**config.mk**
```make
export PLATFORM = ihp-sg13g2
export DESIGN_NAME = fifo_row_loader
export DESIGN_NICKNAME = d
export VERILOG_FILES = /design/src/rtl/fifo_row_loader.sv
export SDC_FILE = /design/constraint.sdc
export NUM_CORES = 1
export LEC_CHECK = 0
export ABC_AREA = 1
export CAP_MARGIN = 10
export CORE_MARGIN = 20
export CORE_UTILIZATION = 50
export CTS_BUF_LIST = sg13g2_buf_4 sg13g2_buf_8
export CTS_CLUSTER_DIAMETER = 200
export DETAILED_ROUTE_END_ITERATION = 12
export DONT_BUFFER_PORTS = 1
export HOLD_SLACK_MARGIN = 0.03
export PLACE_DENSITY = 0.68
export SYNTH_ARGS = -nofsm -noshare
export SYNTH_HDL_FRONTEND = slang
export SYNTH_SLANG_ARGS = --single-unit
```
**constraint.sdc**
```tcl
create_clock -name clk -period 4.05 [get_ports clk]
set_input_delay 0.405 -clock clk [delete_from_list [all_inputs] [get_ports clk]]
set_output_delay 0.405 -clock clk [all_outputs]
set_load 0.02 [all_outputs]
```
**src/rtl/fifo_row_loader.sv**
```systemverilog
// Drains a single-word FIFO and packs row_len words into one row vector,
// repeating for num_rows rows per start command, then pulses done.
module fifo_row_loader #(
    parameter int data_size = 8,
    parameter int row_len   = 4,
    parameter int cnt_bits  = 8
) (
    input  logic                          clk,
    input  logic                          reset,
    input  logic                          start,
    input  logic [cnt_bits-1:0]           num_rows,
    input  logic                          fifo_empty,
    input  logic [data_size-1:0]          fifo_data,
    output logic                          fifo_rd_en,
    output logic [row_len*data_size-1:0]  row_data,
    output logic                          row_valid,
    input  logic                          row_ready,
    output logic                          busy,
    output logic                          done
);

    localparam int iw = $clog2(row_len + 1);
    localparam logic [iw-1:0] row_len_c = iw'(row_len);
    localparam logic [iw-1:0] last_c    = iw'(row_len - 1);

    typedef enum logic [1:0] {
        IDLE,
        FETCH,
        PRESENT,
        FINISH
    } state_t;

    state_t              state;
    logic [cnt_bits-1:0] rows_q;
    logic [cnt_bits-1:0] rows_done;
    logic [cnt_bits:0]   rows_next;
    logic [iw-1:0]       issued;
    logic [iw-1:0]       captured;
    logic                pending;

    assign rows_next = {1'b0, rows_done} + 1'b1;

    // Gated by reset so no word is popped on a cycle whose edge resets us.
    assign fifo_rd_en = ~reset & (state == FETCH) & ~fifo_empty
                      & (issued < row_len_c);

    always_ff @(posedge clk) begin
        if (reset) begin
            state     <= IDLE;
            rows_q    <= '0;
            rows_done <= '0;
            issued    <= '0;
            captured  <= '0;
            pending   <= 1'b0;
            row_data  <= '0;
            row_valid <= 1'b0;
            busy      <= 1'b0;
            done      <= 1'b0;
        end else begin
            unique case (state)
                IDLE: begin
                    if (start) begin
                        rows_q    <= num_rows;
                        rows_done <= '0;
                        issued    <= '0;
                        captured  <= '0;
                        pending   <= 1'b0;
                        busy      <= 1'b1;
                        if (num_rows == '0) begin
                            state <= FINISH;
                            done  <= 1'b1;
                        end else begin
                            state <= FETCH;
                        end
                    end
                end
                FETCH: begin
                    if (fifo_rd_en)
                        issued <= issued + 1'b1;
                    pending <= fifo_rd_en;
                    // Read data lags the request by one cycle.
                    if (pending) begin
                        for (int k = 0; k < row_len; k++) begin
                            if (int'(captured) == k)
                                row_data[k*data_size +: data_size] <= fifo_data;
                        end
                        captured <= captured + 1'b1;
                        if (captured == last_c) begin
                            state     <= PRESENT;
                            row_valid <= 1'b1;
                        end
                    end
                end
                PRESENT: begin
                    if (row_valid && row_ready) begin
                        row_valid <= 1'b0;
                        rows_done <= rows_done + 1'b1;
                        if (rows_next == {1'b0, rows_q}) begin
                            state <= FINISH;
                            done  <= 1'b1;
                        end else begin
                            issued   <= '0;
                            captured <= '0;
                            state    <= FETCH;
                        end
                    end
                end
                FINISH: begin
                    done  <= 1'b0;
                    busy  <= 1'b0;
                    state <= IDLE;
                end
                default: state <= IDLE;
            endcase
        end
    end

endmodule

```
**ihp-sg13g2_excerpts/config.mk**
```make
# From ihp-sg13g2/config.mk (excerpt)
# The design's config.mk overrides what is set with ?=.
export DONT_USE_CELLS += \
sg13g2_lgcp_1 \
sg13g2_sighold \
sg13g2_slgcp_1 \
sg13g2_dfrbp_2
export IO_PLACER_V ?= Metal2
export IO_PLACER_H ?= Metal3
export MIN_ROUTING_LAYER    ?= Metal2
export MAX_ROUTING_LAYER    ?= Metal5
```
**ihp-sg13g2_excerpts/tech.lef**
```lef
# From ihp-sg13g2/lef/sg13g2_tech.lef (excerpt)
LAYER Metal2
  TYPE ROUTING ;
  DIRECTION VERTICAL ;
  PITCH 0.48 ;
  WIDTH 0.20 ;
END Metal2
LAYER Metal3
  TYPE ROUTING ;
  DIRECTION HORIZONTAL ;
  PITCH 0.42 ;
  WIDTH 0.20 ;
END Metal3
LAYER Metal4
  TYPE ROUTING ;
  DIRECTION VERTICAL ;
  PITCH 0.48 ;
  WIDTH 0.20 ;
END Metal4
LAYER Metal5
  TYPE ROUTING ;
  DIRECTION HORIZONTAL ;
  PITCH 0.42 ;
  WIDTH 0.20 ;
END Metal5
# From ihp-sg13g2/lef/sg13g2_stdcell.lef (excerpt)
SITE CoreSite
  CLASS CORE ;
  SIZE 0.48 BY 3.78 ;
END CoreSite
```
**ihp-sg13g2_excerpts/setRC.tcl**
```tcl
# From ihp-sg13g2/setRC.tcl (excerpt)
# Resistance in kohm and capacitance in pF, per um of wire. Final timing uses extracted values instead.
set_layer_rc -layer Metal2 -resistance 2.53519E-03 -capacitance 1.69121E-04
set_layer_rc -layer Metal3 -resistance 1.54329E-03 -capacitance 1.82832E-04
set_layer_rc -layer Metal4 -resistance 6.31424E-04 -capacitance 1.66454E-04
set_layer_rc -layer Metal5 -resistance 6.84051E-04 -capacitance 8.57431E-05
set_wire_rc -signal -resistance 2.07259E-03 -capacitance 1.73072E-04
set_wire_rc -clock -resistance 2.48603E-03 -capacitance 1.44812E-04
```
**ihp-sg13g2_excerpts/cells.lib**
```liberty
/* An excerpt, not the whole library; the values are those that the flow read. It holds, for a
   selection of cell families, the type with the most instances after synthesis (run 1). It also
   covers part of the worst setup path after synthesis (run 1). Delay tables are given for some arcs
   of that path, cut to the rows and columns near its slews and loads. Further tables are examples,
   with their first few index points only. Everything else is left out. */
/* ihp-sg13g2/lib/sg13g2_stdcell_typ_1p20V_25C.lib */
library (sg13g2_stdcell_typ_1p20V_25C) {
  delay_model : table_lookup;
  capacitive_load_unit (1,pf);
  leakage_power_unit : "1pW";
  time_unit : "1ns";
  voltage_unit : "1V";
  nom_temperature : 25;
  nom_voltage : 1.2;
  operating_conditions (sg13g2_stdcell_typ_1p20V_25C) {
    process : 1;
    temperature : 25;
    voltage : 1.2;
  }
  lu_table_template (TIMING_DELAY_7x7ds1) {
    variable_1 : input_net_transition;
    variable_2 : total_output_net_capacitance;
  }
  power_lut_template (passive_POWER_7x1ds1) {
    variable_1 : input_transition_time;
  }
  cell (sg13g2_a21oi_1) {
    area : 9.072;
    cell_leakage_power : 114.477;
    pin (Y) {
      direction : "output";
      function : "!((A1*A2)+B1)";
      max_capacitance : 0.3;
    }
    pin (A1) {
      direction : "input";
      capacitance : 0.00301392;
      rise_capacitance : 0.00298592;
      fall_capacitance : 0.00304192;
    }
    pin (A2) {
      direction : "input";
      capacitance : 0.00304949;
      rise_capacitance : 0.00309582;
      fall_capacitance : 0.00300316;
    }
    pin (B1) {
      direction : "input";
      capacitance : 0.00287829;
      rise_capacitance : 0.0029488;
      fall_capacitance : 0.00280779;
    }
  }
  cell (sg13g2_buf_16) {
    area : 45.36;
    pin (X) {
      direction : "output";
      function : "A";
      max_capacitance : 4.8;
      timing () {
        related_pin : "A";
        timing_sense : positive_unate;
        timing_type : combinational;
        cell_rise (TIMING_DELAY_7x7ds1) {
          index_1 ("0.0186, 0.0966");
          index_2 ("0.001, 0.3744, 0.624");
          values ( \
            "0.0559696, 0.129942, 0.174003", \
            "0.09361, 0.168776, 0.212744" \
          );
        }
      }
    }
    pin (A) {
      direction : "input";
      capacitance : 0.0170499;
      rise_capacitance : 0.0173358;
      fall_capacitance : 0.016764;
    }
  }
  cell (sg13g2_dfrbpq_1) {
    area : 48.9888;
    cell_leakage_power : 510.516;
    pin (Q) {
      direction : "output";
      function : "IQ";
      max_capacitance : 0.3;
      timing () {
        related_pin : "CLK";
        timing_sense : non_unate;
        timing_type : rising_edge;
        cell_rise (TIMING_DELAY_7x7ds1) {
          index_1 ("0.0186, 0.0966");
          index_2 ("0.001, 0.0234");
          values ( \
            "0.156312, 0.221556", \
            "0.193883, 0.259702" \
          );
        }
      }
    }
    pin (CLK) {
      direction : "input";
      capacitance : 0.00276968;
      rise_capacitance : 0.00296935;
      fall_capacitance : 0.00253673;
      internal_power () {
        rise_power (passive_POWER_7x1ds1) {
          index_1 ("0.0186, 0.0966, 0.174");
          values ( \
            "0.0110468, 0.0106605, 0.0106869" \
          );
        }
      }
    }
    pin (D) {
      direction : "input";
      capacitance : 0.00141962;
      rise_capacitance : 0.00140953;
      fall_capacitance : 0.00142972;
    }
    pin (RESET_B) {
      direction : "input";
      capacitance : 0.00508666;
      rise_capacitance : 0.00509659;
      fall_capacitance : 0.00507838;
    }
    ff (IQ,IQN) {
      clear : "RESET_B'";
      clocked_on : "CLK";
      next_state : "D";
    }
  }
  cell (sg13g2_inv_1) {
    area : 5.4432;
    cell_leakage_power : 63.0032;
    pin (Y) {
      direction : "output";
      function : "!(A)";
      max_capacitance : 0.3;
    }
    pin (A) {
      direction : "input";
      capacitance : 0.00286745;
      rise_capacitance : 0.0029192;
      fall_capacitance : 0.00281571;
    }
  }
  cell (sg13g2_nand2_1) {
    area : 7.2576;
    pin (Y) {
      direction : "output";
      function : "!(A*B)";
      max_capacitance : 0.3;
      timing () {
        related_pin : "B";
        timing_sense : negative_unate;
        timing_type : combinational;
        cell_rise (TIMING_DELAY_7x7ds1) {
          index_1 ("0.0966, 0.174, 0.3294");
          index_2 ("0.001, 0.0234");
          values ( \
            "0.0522366, 0.133473", \
            "0.0659379, 0.1681", \
            "0.0840519, 0.222351" \
          );
        }
      }
    }
    pin (A) {
      direction : "input";
      capacitance : 0.00288593;
      rise_capacitance : 0.00292764;
      fall_capacitance : 0.00284422;
    }
    pin (B) {
      direction : "input";
      capacitance : 0.00297812;
      rise_capacitance : 0.00309603;
      fall_capacitance : 0.0028602;
    }
  }
  cell (sg13g2_nand2_2) {
    area : 10.8864;
    pin (Y) {
      direction : "output";
      function : "!(A*B)";
      max_capacitance : 0.6;
      timing () {
        related_pin : "A";
        timing_sense : negative_unate;
        timing_type : combinational;
        cell_rise (TIMING_DELAY_7x7ds1) {
          index_1 ("0.0186, 0.0966, 0.174");
          index_2 ("0.001, 0.0468");
          values ( \
            "0.0204448, 0.0866931", \
            "0.0389719, 0.129352", \
            "0.0479238, 0.162963" \
          );
        }
      }
    }
    pin (A) {
      direction : "input";
      capacitance : 0.00559162;
      rise_capacitance : 0.00568422;
      fall_capacitance : 0.00549903;
    }
    pin (B) {
      direction : "input";
      capacitance : 0.00571313;
      rise_capacitance : 0.00595231;
      fall_capacitance : 0.00547395;
    }
  }
  cell (sg13g2_nor3_2) {
    area : 16.3296;
    pin (Y) {
      direction : "output";
      function : "!(A+B+C)";
      max_capacitance : 0.6;
      timing () {
        related_pin : "C";
        timing_sense : negative_unate;
        timing_type : combinational;
        cell_rise (TIMING_DELAY_7x7ds1) {
          index_1 ("0.0186, 0.0966");
          index_2 ("0.001, 0.0468");
          values ( \
            "0.0462979, 0.253526", \
            "0.0695274, 0.282839" \
          );
        }
      }
    }
    pin (A) {
      direction : "input";
      capacitance : 0.00575969;
      rise_capacitance : 0.00569391;
      fall_capacitance : 0.00582547;
    }
    pin (B) {
      direction : "input";
      capacitance : 0.0057518;
      rise_capacitance : 0.00575015;
      fall_capacitance : 0.00575344;
    }
    pin (C) {
      direction : "input";
      capacitance : 0.00557185;
      rise_capacitance : 0.00574315;
      fall_capacitance : 0.00540054;
    }
  }
}
```
======== Use of the excerpt's cells after synthesis (run 1) ========
instances and area
  cell type         number  area of all instances (um^2)
  inv_1             63      342.9
  dfrbpq_1          60      2,939.3
  a21oi_1           54      489.9
  nand2_1           53      384.7
  nand2_2           3       32.7
  nor3_2            2       32.7
  buf_16            1       45.4
  other types (18)  129     1,164.7
  total             365     5,432.2

======== Slew, load and delay along the worst setup path after synthesis (run 1) ========
No wires, ideal clock.
launch
  path type ............................... flip-flop to flip-flop
  clock arrival at the launching flip-flop .. 0.0000 ns
arc by arc
  cell type  timing arc  edge in and out  input slew (ns)  load capacitance (pF)  arc delay (ns)  arrival at the output (ns)
  dfrbpq_1   CLK to Q    rise to rise     0.0000           0.0173                 0.1948          0.1948
  buf_16     A to X      rise to rise     0.0798           0.0353                 0.0924          0.2872
  nand2_2    A to Y      rise to fall     0.0255           0.0082                 0.0458          0.3331
  nor3_2     C to Y      fall to rise     0.0464           0.0088                 0.0900          0.4231
  nand4_1    A to Y      rise to fall     0.0943           0.0114                 0.1693          0.5924
  nand2_1    B to Y      fall to rise     0.1660           0.0086                 0.0985          0.6909
  nand2_2    A to Y      rise to fall     0.0748           0.0055                 0.0542          0.7450
  nand2_2    A to Y      fall to rise     0.0393           0.0058                 0.0329          0.7779
  nor2_2     A to Y      rise to fall     0.0360           0.0059                 0.0360          0.8139
  nand3_1    A to Y      fall to rise     0.0236           0.0088                 0.0496          0.8636
  nand3_1    A to Y      rise to fall     0.0565           0.0170                 0.1578          1.0214
  nand2_1    A to Y      fall to rise     0.1635           0.0029                 0.0619          1.0833
  nand2_1    A to Y      rise to fall     0.0495           0.0028                 0.0475          1.1308
  nor2_1     B to Y      fall to rise     0.0348           0.0014                 0.0426          1.1734
at the end point
  arrival time ............................ 1.1734 ns
  data required time ...................... 3.9298 ns
  setup slack ............................. 2.7563 ns

==> impl_metrics.py, run 1 <==
metrics = {
    "cts": {
        "cts-root-buf": "buf_4",
        "cts_setup_buffers": 0,
        "clk_latency_ns": 0.33,
        "htreeDepth": 4,
        "clk_pin_slew_worst_paths_ns": 0.03,
        "cts_buffers": 17,
        "cts.repair.resized": 0,
        "clk_path_buf_depth": 2,
        "tritoncts": "done",
        "cts_sinks": 60,
        "holdBufCountCts": 0,
    },
    "drt": {
        "avgViaCountPerCell": 5.42,
        "routedWlPerCell_um": 21.4,
        "wl_metal3_um": 3980,
        "wl_um": 9600,
        "dr.pass1.iters": 4,
        "drc_errors": 0,
        "vias": 2430,
        "metal2Wirelength_um": 5420,
        "dr_wl_metal4_um": 178,
        "initialDrtViolationCount": 135,
        "antenna_left": 0,
    },
    "timing": {
        "rsz0062_at_grt": "false",
        "slew_viol_final": 0,
        "period_needed_ns": 1.60,
        "setup_viol": 0,
        "fin_skew_ns": 0.00532,
        "hold_viol": 0,
        "drv_fanout": 1,
        "worstMarginPinSlew_ns": 0.326,
        "period_share_pct": 39.4,
        "max_slew_margin_pct": 87.0,
        "final.setup.tns_ns": 0,
        "max_freq_ghz": 0.627,
    },
    "logic_synthesis": {
        "ys_ff_latch": 60,
        "synth_simple_gate_area_share_pct": 17.9,
        "yosysSeqAreaShare_pct": 54.1,
        "netlist_instances": 365,
        "synth_comb_area_leader": "simple AND/OR/NAND/NOR gates",
        "synth_xor_area_share_pct": 1.34,
        "syn_area_per_cell_um2": 14.9,
        "synthesis.area_mm2": 0.00543,
        "ys.warnings.count": 1,
        "yosysUniqueCellTypes": 25,
        "synth_compound_area_share_pct": 17.5,
        "muxShareOfSynthArea_pct": 0,
    },
    "global_routing": {
        "grtUsageTotal_pct": 6.73,
        "grt_pass1_vias": 2424,
        "grt_use_metal3_pct": 10.1,
        "grt_max_degree": 17,
        "gr-total-overflow": 0,
        "grt_use_metal2_pct": 17.8,
        "antenna_found_initial": 0,
        "metal4_usage_pct": 0,
        "grt_pass1_wl_um": 15500,
        "busiest_layer": "Metal2",
    },
    "power_and_ir_drop": {
        "p_leak_nw": 268,
        "ir_drop_v": 0.00275,
        "p_total_mw": 1.65,
        "p_per_area_mw_per_mm2": 263,
    },
    "critical_path": {
        "r2r_setup_slack_ns": 2.49,
        "r2r_cells": 11,
        "cp_common_cell": "inv_1",
        "cp.arrival_ns": 1.19,
        "required_ns": 3.64,
        "worstPathCellList": "inv_1, nor2_2, inv_1, nor2_1",
        "r2r-end": "captured[0]",
        "critPathLaunchType": "flip-flop",
        "reg2reg_from": "rows_done[0]",
        "end_kind": "primary output",
        "crit_start": "state[0]",
        "critPathMaxStageDelay_ns": 0.29,
        "cp_slowest_cell": "nor2_1",
        "crit_type": "flip-flop to primary output",
        "cp_max_fo": 6,
        "cp_num_buf_inv": 2,
        "crit_family": "simple AND/OR/NAND/NOR gates",
    },
    "floorplanning": {
        "initial_core_util_pct": 53.3,
        "chipHeight_um": 144,
        "die_x_um": 144,
        "rows": 26,
        "coreArea_mm2": 0.0102,
        "tap_cells": 0,
        "dieArea_mm2": 0.0208,
        "ios": 57,
    },
    "run": {
        "maxCapViolations": 0,
    },
    "placed_design": {
        "dpl.hpwl_um": 7720,
        "gp_congestion": 0.504,
        "portBuffers": 0,
        "dp.cells": 427,
    },
    "outcome": {
        "violations": "max-fanout violations",
        "status": "finished, violations left",
    },
    "hold_path": {
        "hold_depth": 1,
        "hold_end": "row_valid",
        "hold_class": "input port to flip-flop",
        "hp-start": "reset",
    },
    "final_layout": {
        "drive_above_1_share_pct": 5.58,
        "utilization_pct": 61.3,
        "final_cell_mix": "67 x inv_1, 60 x dfrbpq_1, 60 x tiehi",
        "fin_nets": 467,
        "fillers": 556,
        "layout.cells.non_filler": 448,
        "antennaDiodeCount": 0,
        "syn_to_final_growth_pct": 15.1,
        "layout_commonest_cell": "inv_1",
    },
}
flip-flops by register name, indices dropped and copies added (netlist names):
register   flops
rows_q         8
issued         3
captured       3
busy           1
row_data      32
done           1
row_valid      1
rows_done      8
state          2
pending        1
power breakdown:
group | switching, mW | internal, mW
logic | 0.169 | 0.0834
registers | 0.0375 | 0.888
clock network | 0.169 | 0.300
worst register-to-register path, stage delays in order, from the launching register on:
cell      delay (ns)
dfrbpq_1        0.29
nand3_1         0.25
xnor2_1         0.16
nand2_1         0.07
nand2_1         0.04
nand3_1         0.11
nor2_2          0.09
nand3_1         0.14
nand3_1         0.15
nand2_1         0.08
nand2_1         0.05
nor2_1          0.03
final cells by class:
class	count	area (um2)	area share [%]
inverters	63	343	5.49
flip-flops and latches	60	2940	47.0
clock buffers	17	392	6.27
repair buffers	17	123	1.97
clock inverters	4	21.8	0.348
multi-input cells	227	2000	31.9
tie cells	60	435	6.97
stage by stage:
step | instance area (um2) | worst slack [ns] | hold WS (ns)
finish | 6250 | 2.45 | 0.123
global route | 6250 | 2.28 | 0.108
detailed placement | 5840 | 2.48 | 0.297
CTS | 6250 | 2.43 | 0.114
global placement | 5840 | 2.56 | 0.296
floorplan | 5860 | 2.76 | 0.274
logic make-up (layout without fill, tap and decap cells):
kind of cell | Yosys count | after routing
AND/OR/NAND/NOR | 119 | 119
flip-flops | 60 | 60
XOR/XNOR | 5 | 5
other | 1 | 60
buffers and inverters | 77 | 101
AO/OA/AOI/OAI | 103 | 103
cells in the mapped netlist (all sizes together):
| cell | count | area share, % |
|---|---|---|
| and2 | 1 | 0.17 |
| xnor2 | 3 | 0.80 |
| nor2b | 2 | 0.33 |
| nor4 | 2 | 0.40 |
| nand2 | 56 | 7.7 |
| a221oi | 1 | 0.27 |
| dfrbpq | 60 | 54 |
| buf | 14 | 2.7 |
| xor2 | 2 | 0.53 |
| o21ai | 43 | 7.2 |
| nand4 | 3 | 0.60 |
| a22oi | 4 | 0.80 |
| nor2 | 28 | 3.9 |
| a21oi | 54 | 9.0 |
| nand3 | 18 | 3.0 |
| nor3 | 5 | 1.1 |
| inv | 63 | 6.3 |
| tiehi | 1 | 0.13 |
| a21o | 1 | 0.23 |
| nand2b | 4 | 0.67 |
worst max path at each step:
| stage | endpoint | slack [ns] | cells after the start |
|---|---|---|---|
| global route | captured[0] | 2.28 | 11 |
| global placement | row_data[23] | 2.56 | 9 |
| CTS | fifo_rd_en | 2.43 | 4 |
| finish | fifo_rd_en | 2.45 | 4 |
| detailed placement | captured[0] | 2.48 | 11 |
| floorplan | captured[0] | 2.76 | 13 |
per-layer routing:
metal	up-vias	part of all wire [%]
Metal4	4	1.9
Metal5	-	0.13
Metal1	1336	-
Metal3	38	41
Metal2	1052	57
Note: power is estimated with default switching activity, not from simulation.
==> run 2, diff against run 1 <==
==> constraint.sdc (replaced) <==
create_clock -name clk -period 1.58 [get_ports clk]
set_input_delay 0.158 -clock clk [delete_from_list [all_inputs] [get_ports clk]]
set_output_delay 0.158 -clock clk [all_outputs]
set_load 0.02 [all_outputs]
==> run 2 against run 1 <==
The run still ends with max-fanout violations unresolved. Combinational power grew to 2.9 times the previous value. Largest cell class unchanged. Via count increased by 8.0%. Cell count is 7.8% higher. Sequential share of layout area is 3.1 points lower. Hold slack got worse by 0.079 ns. Worst setup slack lost 2.4 ns. Clock-buffer cell count did not move.
==> impl_metrics.py, run 2 (synthesized netlist as in run 1, its figures left out) <==
metrics = {
    "outcome": {
        "status": "finished, violations left",
        "violations": "max-fanout violations",
    },
    "global_routing": {
        "gr-total-overflow": 0,
        "grtUsageTotal_pct": 6.99,
        "antenna_found_initial": 0,
        "grt_pass1_wl_um": 16100,
        "grt_pass1_vias": 2496,
        "grt_max_degree": 17,
    },
    "power_and_ir_drop": {
        "p_seq_share_pct": 55.1,
        "p_per_area_mw_per_mm2": 641,
        "swShare_pct": 23.2,
        "p_switching_mw": 0.996,
        "ir_drop_v": 0.00694,
        "p_leak_nw": 246,
        "internal_power_mw": 3.30,
        "clkPwrFrac_pct": 27.9,
        "combPwrFrac_pct": 17.0,
    },
    "final_layout": {
        "reg_top3": "row_data (32), rows_done (8), rows_q (8)",
        "syn_to_final_growth_pct": 23.4,
        "layout_commonest_cell": "inv_1",
        "fillers": 548,
        "fin_nets": 502,
        "drive_above_1_share_pct": 7.66,
        "stdcell_area_mm2": 0.00671,
        "largest_register_ffs": 32,
        "antennaDiodeCount": 0,
        "regMostFlops": "row_data",
        "utilization_pct": 65.8,
        "final_cell_mix": "66 x inv_1, 60 x tiehi, 56 x dfrbpq_1",
        "layout.cells.non_filler": 483,
    },
    "drt": {
        "drc_errors": 0,
        "dr_wl_metal4_um": 390,
        "avgViaCountPerCell": 5.43,
        "wl_um": 10500,
        "initialDrtViolationCount": 217,
        "metal2Wirelength_um": 6020,
        "vias": 2625,
        "antenna_left": 0,
        "dr.pass1.iters": 4,
        "routedWlPerCell_um": 21.8,
        "wl_metal3_um": 4120,
        "routed.top_layer": "Metal4",
    },
    "cts": {
        "cts-root-buf": "buf_4",
        "clk_path_buf_depth": 2,
        "tritoncts": "done",
        "cts_buffers": 17,
        "cts_sinks": 60,
        "clk_pin_slew_worst_paths_ns": 0.03,
        "htreeDepth": 4,
        "clk_latency_ns": 0.33,
    },
    "timing": {
        "setup_viol": 0,
        "period_needed_ns": 1.51,
        "rsz0062_at_grt": "true",
        "period_share_pct": 95.4,
        "worstMarginPinSlew_ns": 0.366,
        "max_freq_ghz": 0.663,
        "hold_viol": 0,
        "slew_viol_final": 0,
        "fin_skew_ns": 0.00247,
        "hold_slack_ns": 0.0439,
        "max_slew_margin_pct": 85.4,
        "drv_fanout": 1,
    },
    "placed_design": {
        "dp.cells": 433,
        "dpl_cell_area_mm2": 0.00588,
        "portBuffers": 0,
        "gp_congestion": 0.509,
        "dpl.hpwl_um": 7800,
    },
    "floorplanning": {
        "coreArea_mm2": 0.0102,
        "rows": 26,
        "ios": 57,
        "tap_cells": 0,
        "dieArea_mm2": 0.0208,
        "initial_core_util_pct": 53.3,
        "chipHeight_um": 144,
        "die_x_um": 144,
    },
    "critical_path": {
        "cp_slowest_cell": "nand3_1",
        "cp.arrival_ns": 1.72,
        "required_ns": 1.79,
        "crit_start": "rows_done[0]",
        "reg2reg_from": "rows_done[0]",
        "critPathLaunchType": "flip-flop",
        "end_kind": "flip-flop",
        "critPathMaxStageDelay_ns": 0.22,
        "crit_family": "simple AND/OR/NAND/NOR gates",
        "r2r_setup_slack_ns": 0.07,
        "cp_num_buf_inv": 0,
        "r2r-end": "captured[0]",
        "crit_type": "flip-flop to flip-flop",
        "cp.depth": 12,
        "cp_common_cell": "nand3_1",
        "cp_max_fo": 6,
        "crit_path_end": "captured[0]",
        "r2r_cells": 12,
        "worstPathCellList": "nand2_2, nor3_2, nand3_1, nand2b_1, nand3_1, nand2_2, nor2_2, nand3_1, nand3_1, nand2_1, nand2_1, nor2_1",
    },
    "hold_path": {
        "hold_class": "input port to flip-flop",
        "hold_depth": 3,
    },
    "run": {
        "maxCapViolations": 0,
    },
}
==> run 2: cell types whose count changed in the layout (fill, tap and decap cells not counted), sizes merged <==
cell         delta
buf            +17
dlygate4sd3    +18
==> run 2: worst min path at each step <==
stage                        end  slack, ns  startpoint
finish              rows_done[0]       0.04       reset
CTS                 rows_done[0]       0.04       reset
global route        rows_done[0]       0.05       reset
detailed placement     issued[2]       0.22       reset
global placement            busy       0.22       reset
floorplan              issued[2]       0.21       reset
==> run 2: metal layers <==
layer | up-vias | global-route usage (%)
Metal4 | 0 | 0.285
Metal1 | 1410 | -
Metal2 | 1154 | 18.8
Metal5 | - | 0
Metal3 | 61 | 10.0
==> run 2: power groups by stage <==
stage	clock, mW	sequential [mW]	combinational [mW]
global placement	0	2.39	0.639
finish	1.20	2.37	0.730
global route	1.29	2.38	0.831
CTS	1.23	2.37	0.697
floorplan	0	2.37	0.540
detailed placement	0	2.39	0.655
==> run 2: area by class of cell <==
| class | count | area [um2] | share of cell area [%] |
|---|---|---|---|
| Clock buffer | 17 | 392 | 5.84 |
| Clock inverter | 4 | 21.8 | 0.325 |
| Inverter | 63 | 345 | 5.14 |
| Multi-Input combinational cell | 227 | 2010 | 29.9 |
| Sequential cell | 60 | 2950 | 43.9 |
| Tie cell | 60 | 435 | 6.49 |
| Timing Repair Buffer | 52 | 559 | 8.33 |
==> run 2: worst reg2reg max path, delay by kind of cell, from the launching register on <==
| kind | cells | stage delay [ns] |
|---|---|---|
| simple gates | 12 | 1.18 |
| flops | 1 | 0.21 |
==> run 2: repair_timing <==
item	4_1_cts	5_1_grt
endpoints found under the setup margin	0	13
setup buffers	0	9
hold buffers	18	0
gates resized for setup	0	8
hold endpoints to repair	53	0
==> run 2: through the flow <==
stage	setup WS, ns	TNS (ns)	power [mW]
6_report	0.0725	0	4.30
5_1_grt	-0.0778	-0.321	4.50
4_1_cts	0.0470	0	4.29
3_5_place_dp	0.0591	0	3.04
3_3_place_gp	0.126	0	3.03
2_1_floorplan	0.286	0	2.91
==> run 3, diff against run 2 <==
==> constraint.sdc (replaced) <==
create_clock -name clk -period 1.6 [get_ports clk]
set_input_delay 0.16 -clock clk [delete_from_list [all_inputs] [get_ports clk]]
set_output_delay 0.16 -clock clk [all_outputs]
set_load 0.02 [all_outputs]
==> run 3 against run 2 <==
Cell count fell by 0.41%. First-iteration DRC count fell by 16%. Die area did not move. Fmax rose by 1.6%. The flow still finishes with violations (max-fanout violations). Highest routed layer unchanged. Global-route usage fell by 0.076 points. Utilization fell by 0.20 points. Via count fell by 0.80%. Combinational power rose by 1%.
==> impl_metrics.py, run 3 (synthesized netlist as in run 1, its figures left out) <==
metrics = {
    "global_routing": {
        "antenna_found_initial": 0,
        "grt_pass1_vias": 2496,
        "grtUsageTotal_pct": 6.92,
        "grt_max_degree": 17,
        "grt_pass1_wl_um": 16000,
        "gr-total-overflow": 0,
    },
    "drt": {
        "initialDrtViolationCount": 183,
        "wl_metal3_um": 4180,
        "metal2Wirelength_um": 5760,
        "wl_um": 10300,
        "dr.pass1.iters": 4,
        "vias": 2604,
        "antenna_left": 0,
        "dr_wl_metal4_um": 366,
        "routedWlPerCell_um": 21.4,
        "drc_errors": 0,
        "avgViaCountPerCell": 5.41,
    },
    "timing": {
        "slew_viol_final": 0,
        "hold_viol": 0,
        "max_slew_margin_pct": 85.0,
        "fin_ws_ns": 0.117,
        "drv_fanout": 1,
        "period_share_pct": 92.7,
        "setup_viol": 0,
        "period_needed_ns": 1.48,
        "worstMarginPinSlew_ns": 0.377,
        "max_freq_ghz": 0.674,
        "fin_skew_ns": 0.00309,
    },
    "cts": {
        "htreeDepth": 4,
        "clk_path_buf_depth": 2,
        "cts-root-buf": "buf_4",
        "clk_pin_slew_worst_paths_ns": 0.03,
        "tritoncts": "done",
        "clk_latency_ns": 0.33,
        "cts_sinks": 60,
        "cts_buffers": 17,
    },
    "floorplanning": {
        "die_x_um": 144,
        "chipHeight_um": 144,
        "initial_core_util_pct": 53.3,
        "tap_cells": 0,
        "ios": 57,
        "dieArea_mm2": 0.0208,
        "rows": 26,
        "coreArea_mm2": 0.0102,
    },
    "final_layout": {
        "final_cell_mix": "67 x inv_1, 60 x tiehi, 56 x dfrbpq_1",
        "largest_register_ffs": 32,
        "reg_top3": "row_data (32), rows_done (8), rows_q (8)",
        "drive_above_1_share_pct": 7.28,
        "regMostFlops": "row_data",
        "syn_to_final_growth_pct": 23.1,
        "antennaDiodeCount": 0,
        "layout_commonest_cell": "inv_1",
        "fin_nets": 500,
    },
    "placed_design": {
        "gp_congestion": 0.509,
        "dpl.hpwl_um": 7870,
        "portBuffers": 0,
        "dpl_worst_slack_ns": 0.0804,
    },
    "power_and_ir_drop": {
        "p_total_mw": 4.25,
        "ir_drop_v": 0.00705,
        "p_leak_nw": 249,
        "p_per_area_mw_per_mm2": 636,
    },
    "critical_path": {
        "cp.arrival_ns": 1.69,
        "crit_type": "flip-flop to flip-flop",
        "r2r_cells": 13,
        "cp_max_fo": 5,
        "critPathLaunchType": "flip-flop",
        "required_ns": 1.81,
        "end_kind": "flip-flop",
    },
    "hold_path": {
        "hold_depth": 3,
        "hold_class": "input port to flip-flop",
    },
    "run": {
        "maxCapViolations": 0,
    },
    "outcome": {
        "status": "finished, violations left",
        "violations": "max-fanout violations",
    },
}
-- run 3: cell type report --
type,instances,area [um2]
Clock buffer,17,392
Tie cell,60,435
Fill cell,542,3500
Clock inverter,4,21.8
Timing Repair Buffer,50,544
Sequential cell,60,2950
Inverter,63,343
Multi-Input combinational cell,227,2000
-- run 3: through the flow --
step / TNS [ns] / util (%) / hold WS, ns / instances / instance area, um2
global route: -0.129 / 65.6 / 0.0611 / 481 / 6690
finish: 0 / 65.6 / 0.0679 / 481 / 6690
global placement: 0 / 57.7 / 0.221 / 433 / 5880
detailed placement: 0 / 57.7 / 0.222 / 433 / 5880
floorplan: 0 / - / 0.213 / 424 / 5860
CTS: 0 / 64.7 / 0.0499 / 472 / 6590
-- run 3: critical path, cell delays in order, from the launching register on --
cell	delay (ns)
dfrbpq_2	0.21
nand2_2	0.07
nor3_2	0.15
nand3_1	0.17
nand2b_1	0.10
buf_1	0.09
nand3_1	0.08
nand2_2	0.05
nor2_2	0.04
nand3_1	0.07
nand3_1	0.17
nand2_1	0.06
nand2_1	0.05
nor2_1	0.05
-- run 3: worst paths after layout --
| kind | startpoint | end | slack (ns) |
|---|---|---|---|
| max | rows_done[1] | issued[1] | 0.12 |
| min | reset | rows_done[0] | 0.07 |
| max reg2reg | rows_done[1] | issued[1] | 0.12 |
| min reg2reg | rows_q[3] | rows_q[3] | 0.30 |
-- run 3: power breakdown --
| part | internal, mW | total (mW) | switching [mW] |
|---|---|---|---|
| Clock | 0.758 | 1.17 | 0.416 |
| Sequential | 2.25 | 2.34 | 0.0878 |
| Combinational | 0.265 | 0.737 | 0.472 |
| Total | 3.27 | 4.25 | 0.976 |
-- run 3: timing repair --
action	CTS	global route
hold buffers	18	0
setup buffers	0	7
gates resized for setup	0	6
setup endpoints to repair	0	6
hold endpoints to repair	53	0
-- run 3: layer usage --
layer	GRT usage, %	vias to the layer above	share of wire [%]
Metal4	0	0	3.6
Metal1	-	1402	-
Metal5	0	-	0
Metal3	10.0	66	41
Metal2	18.7	1136	56
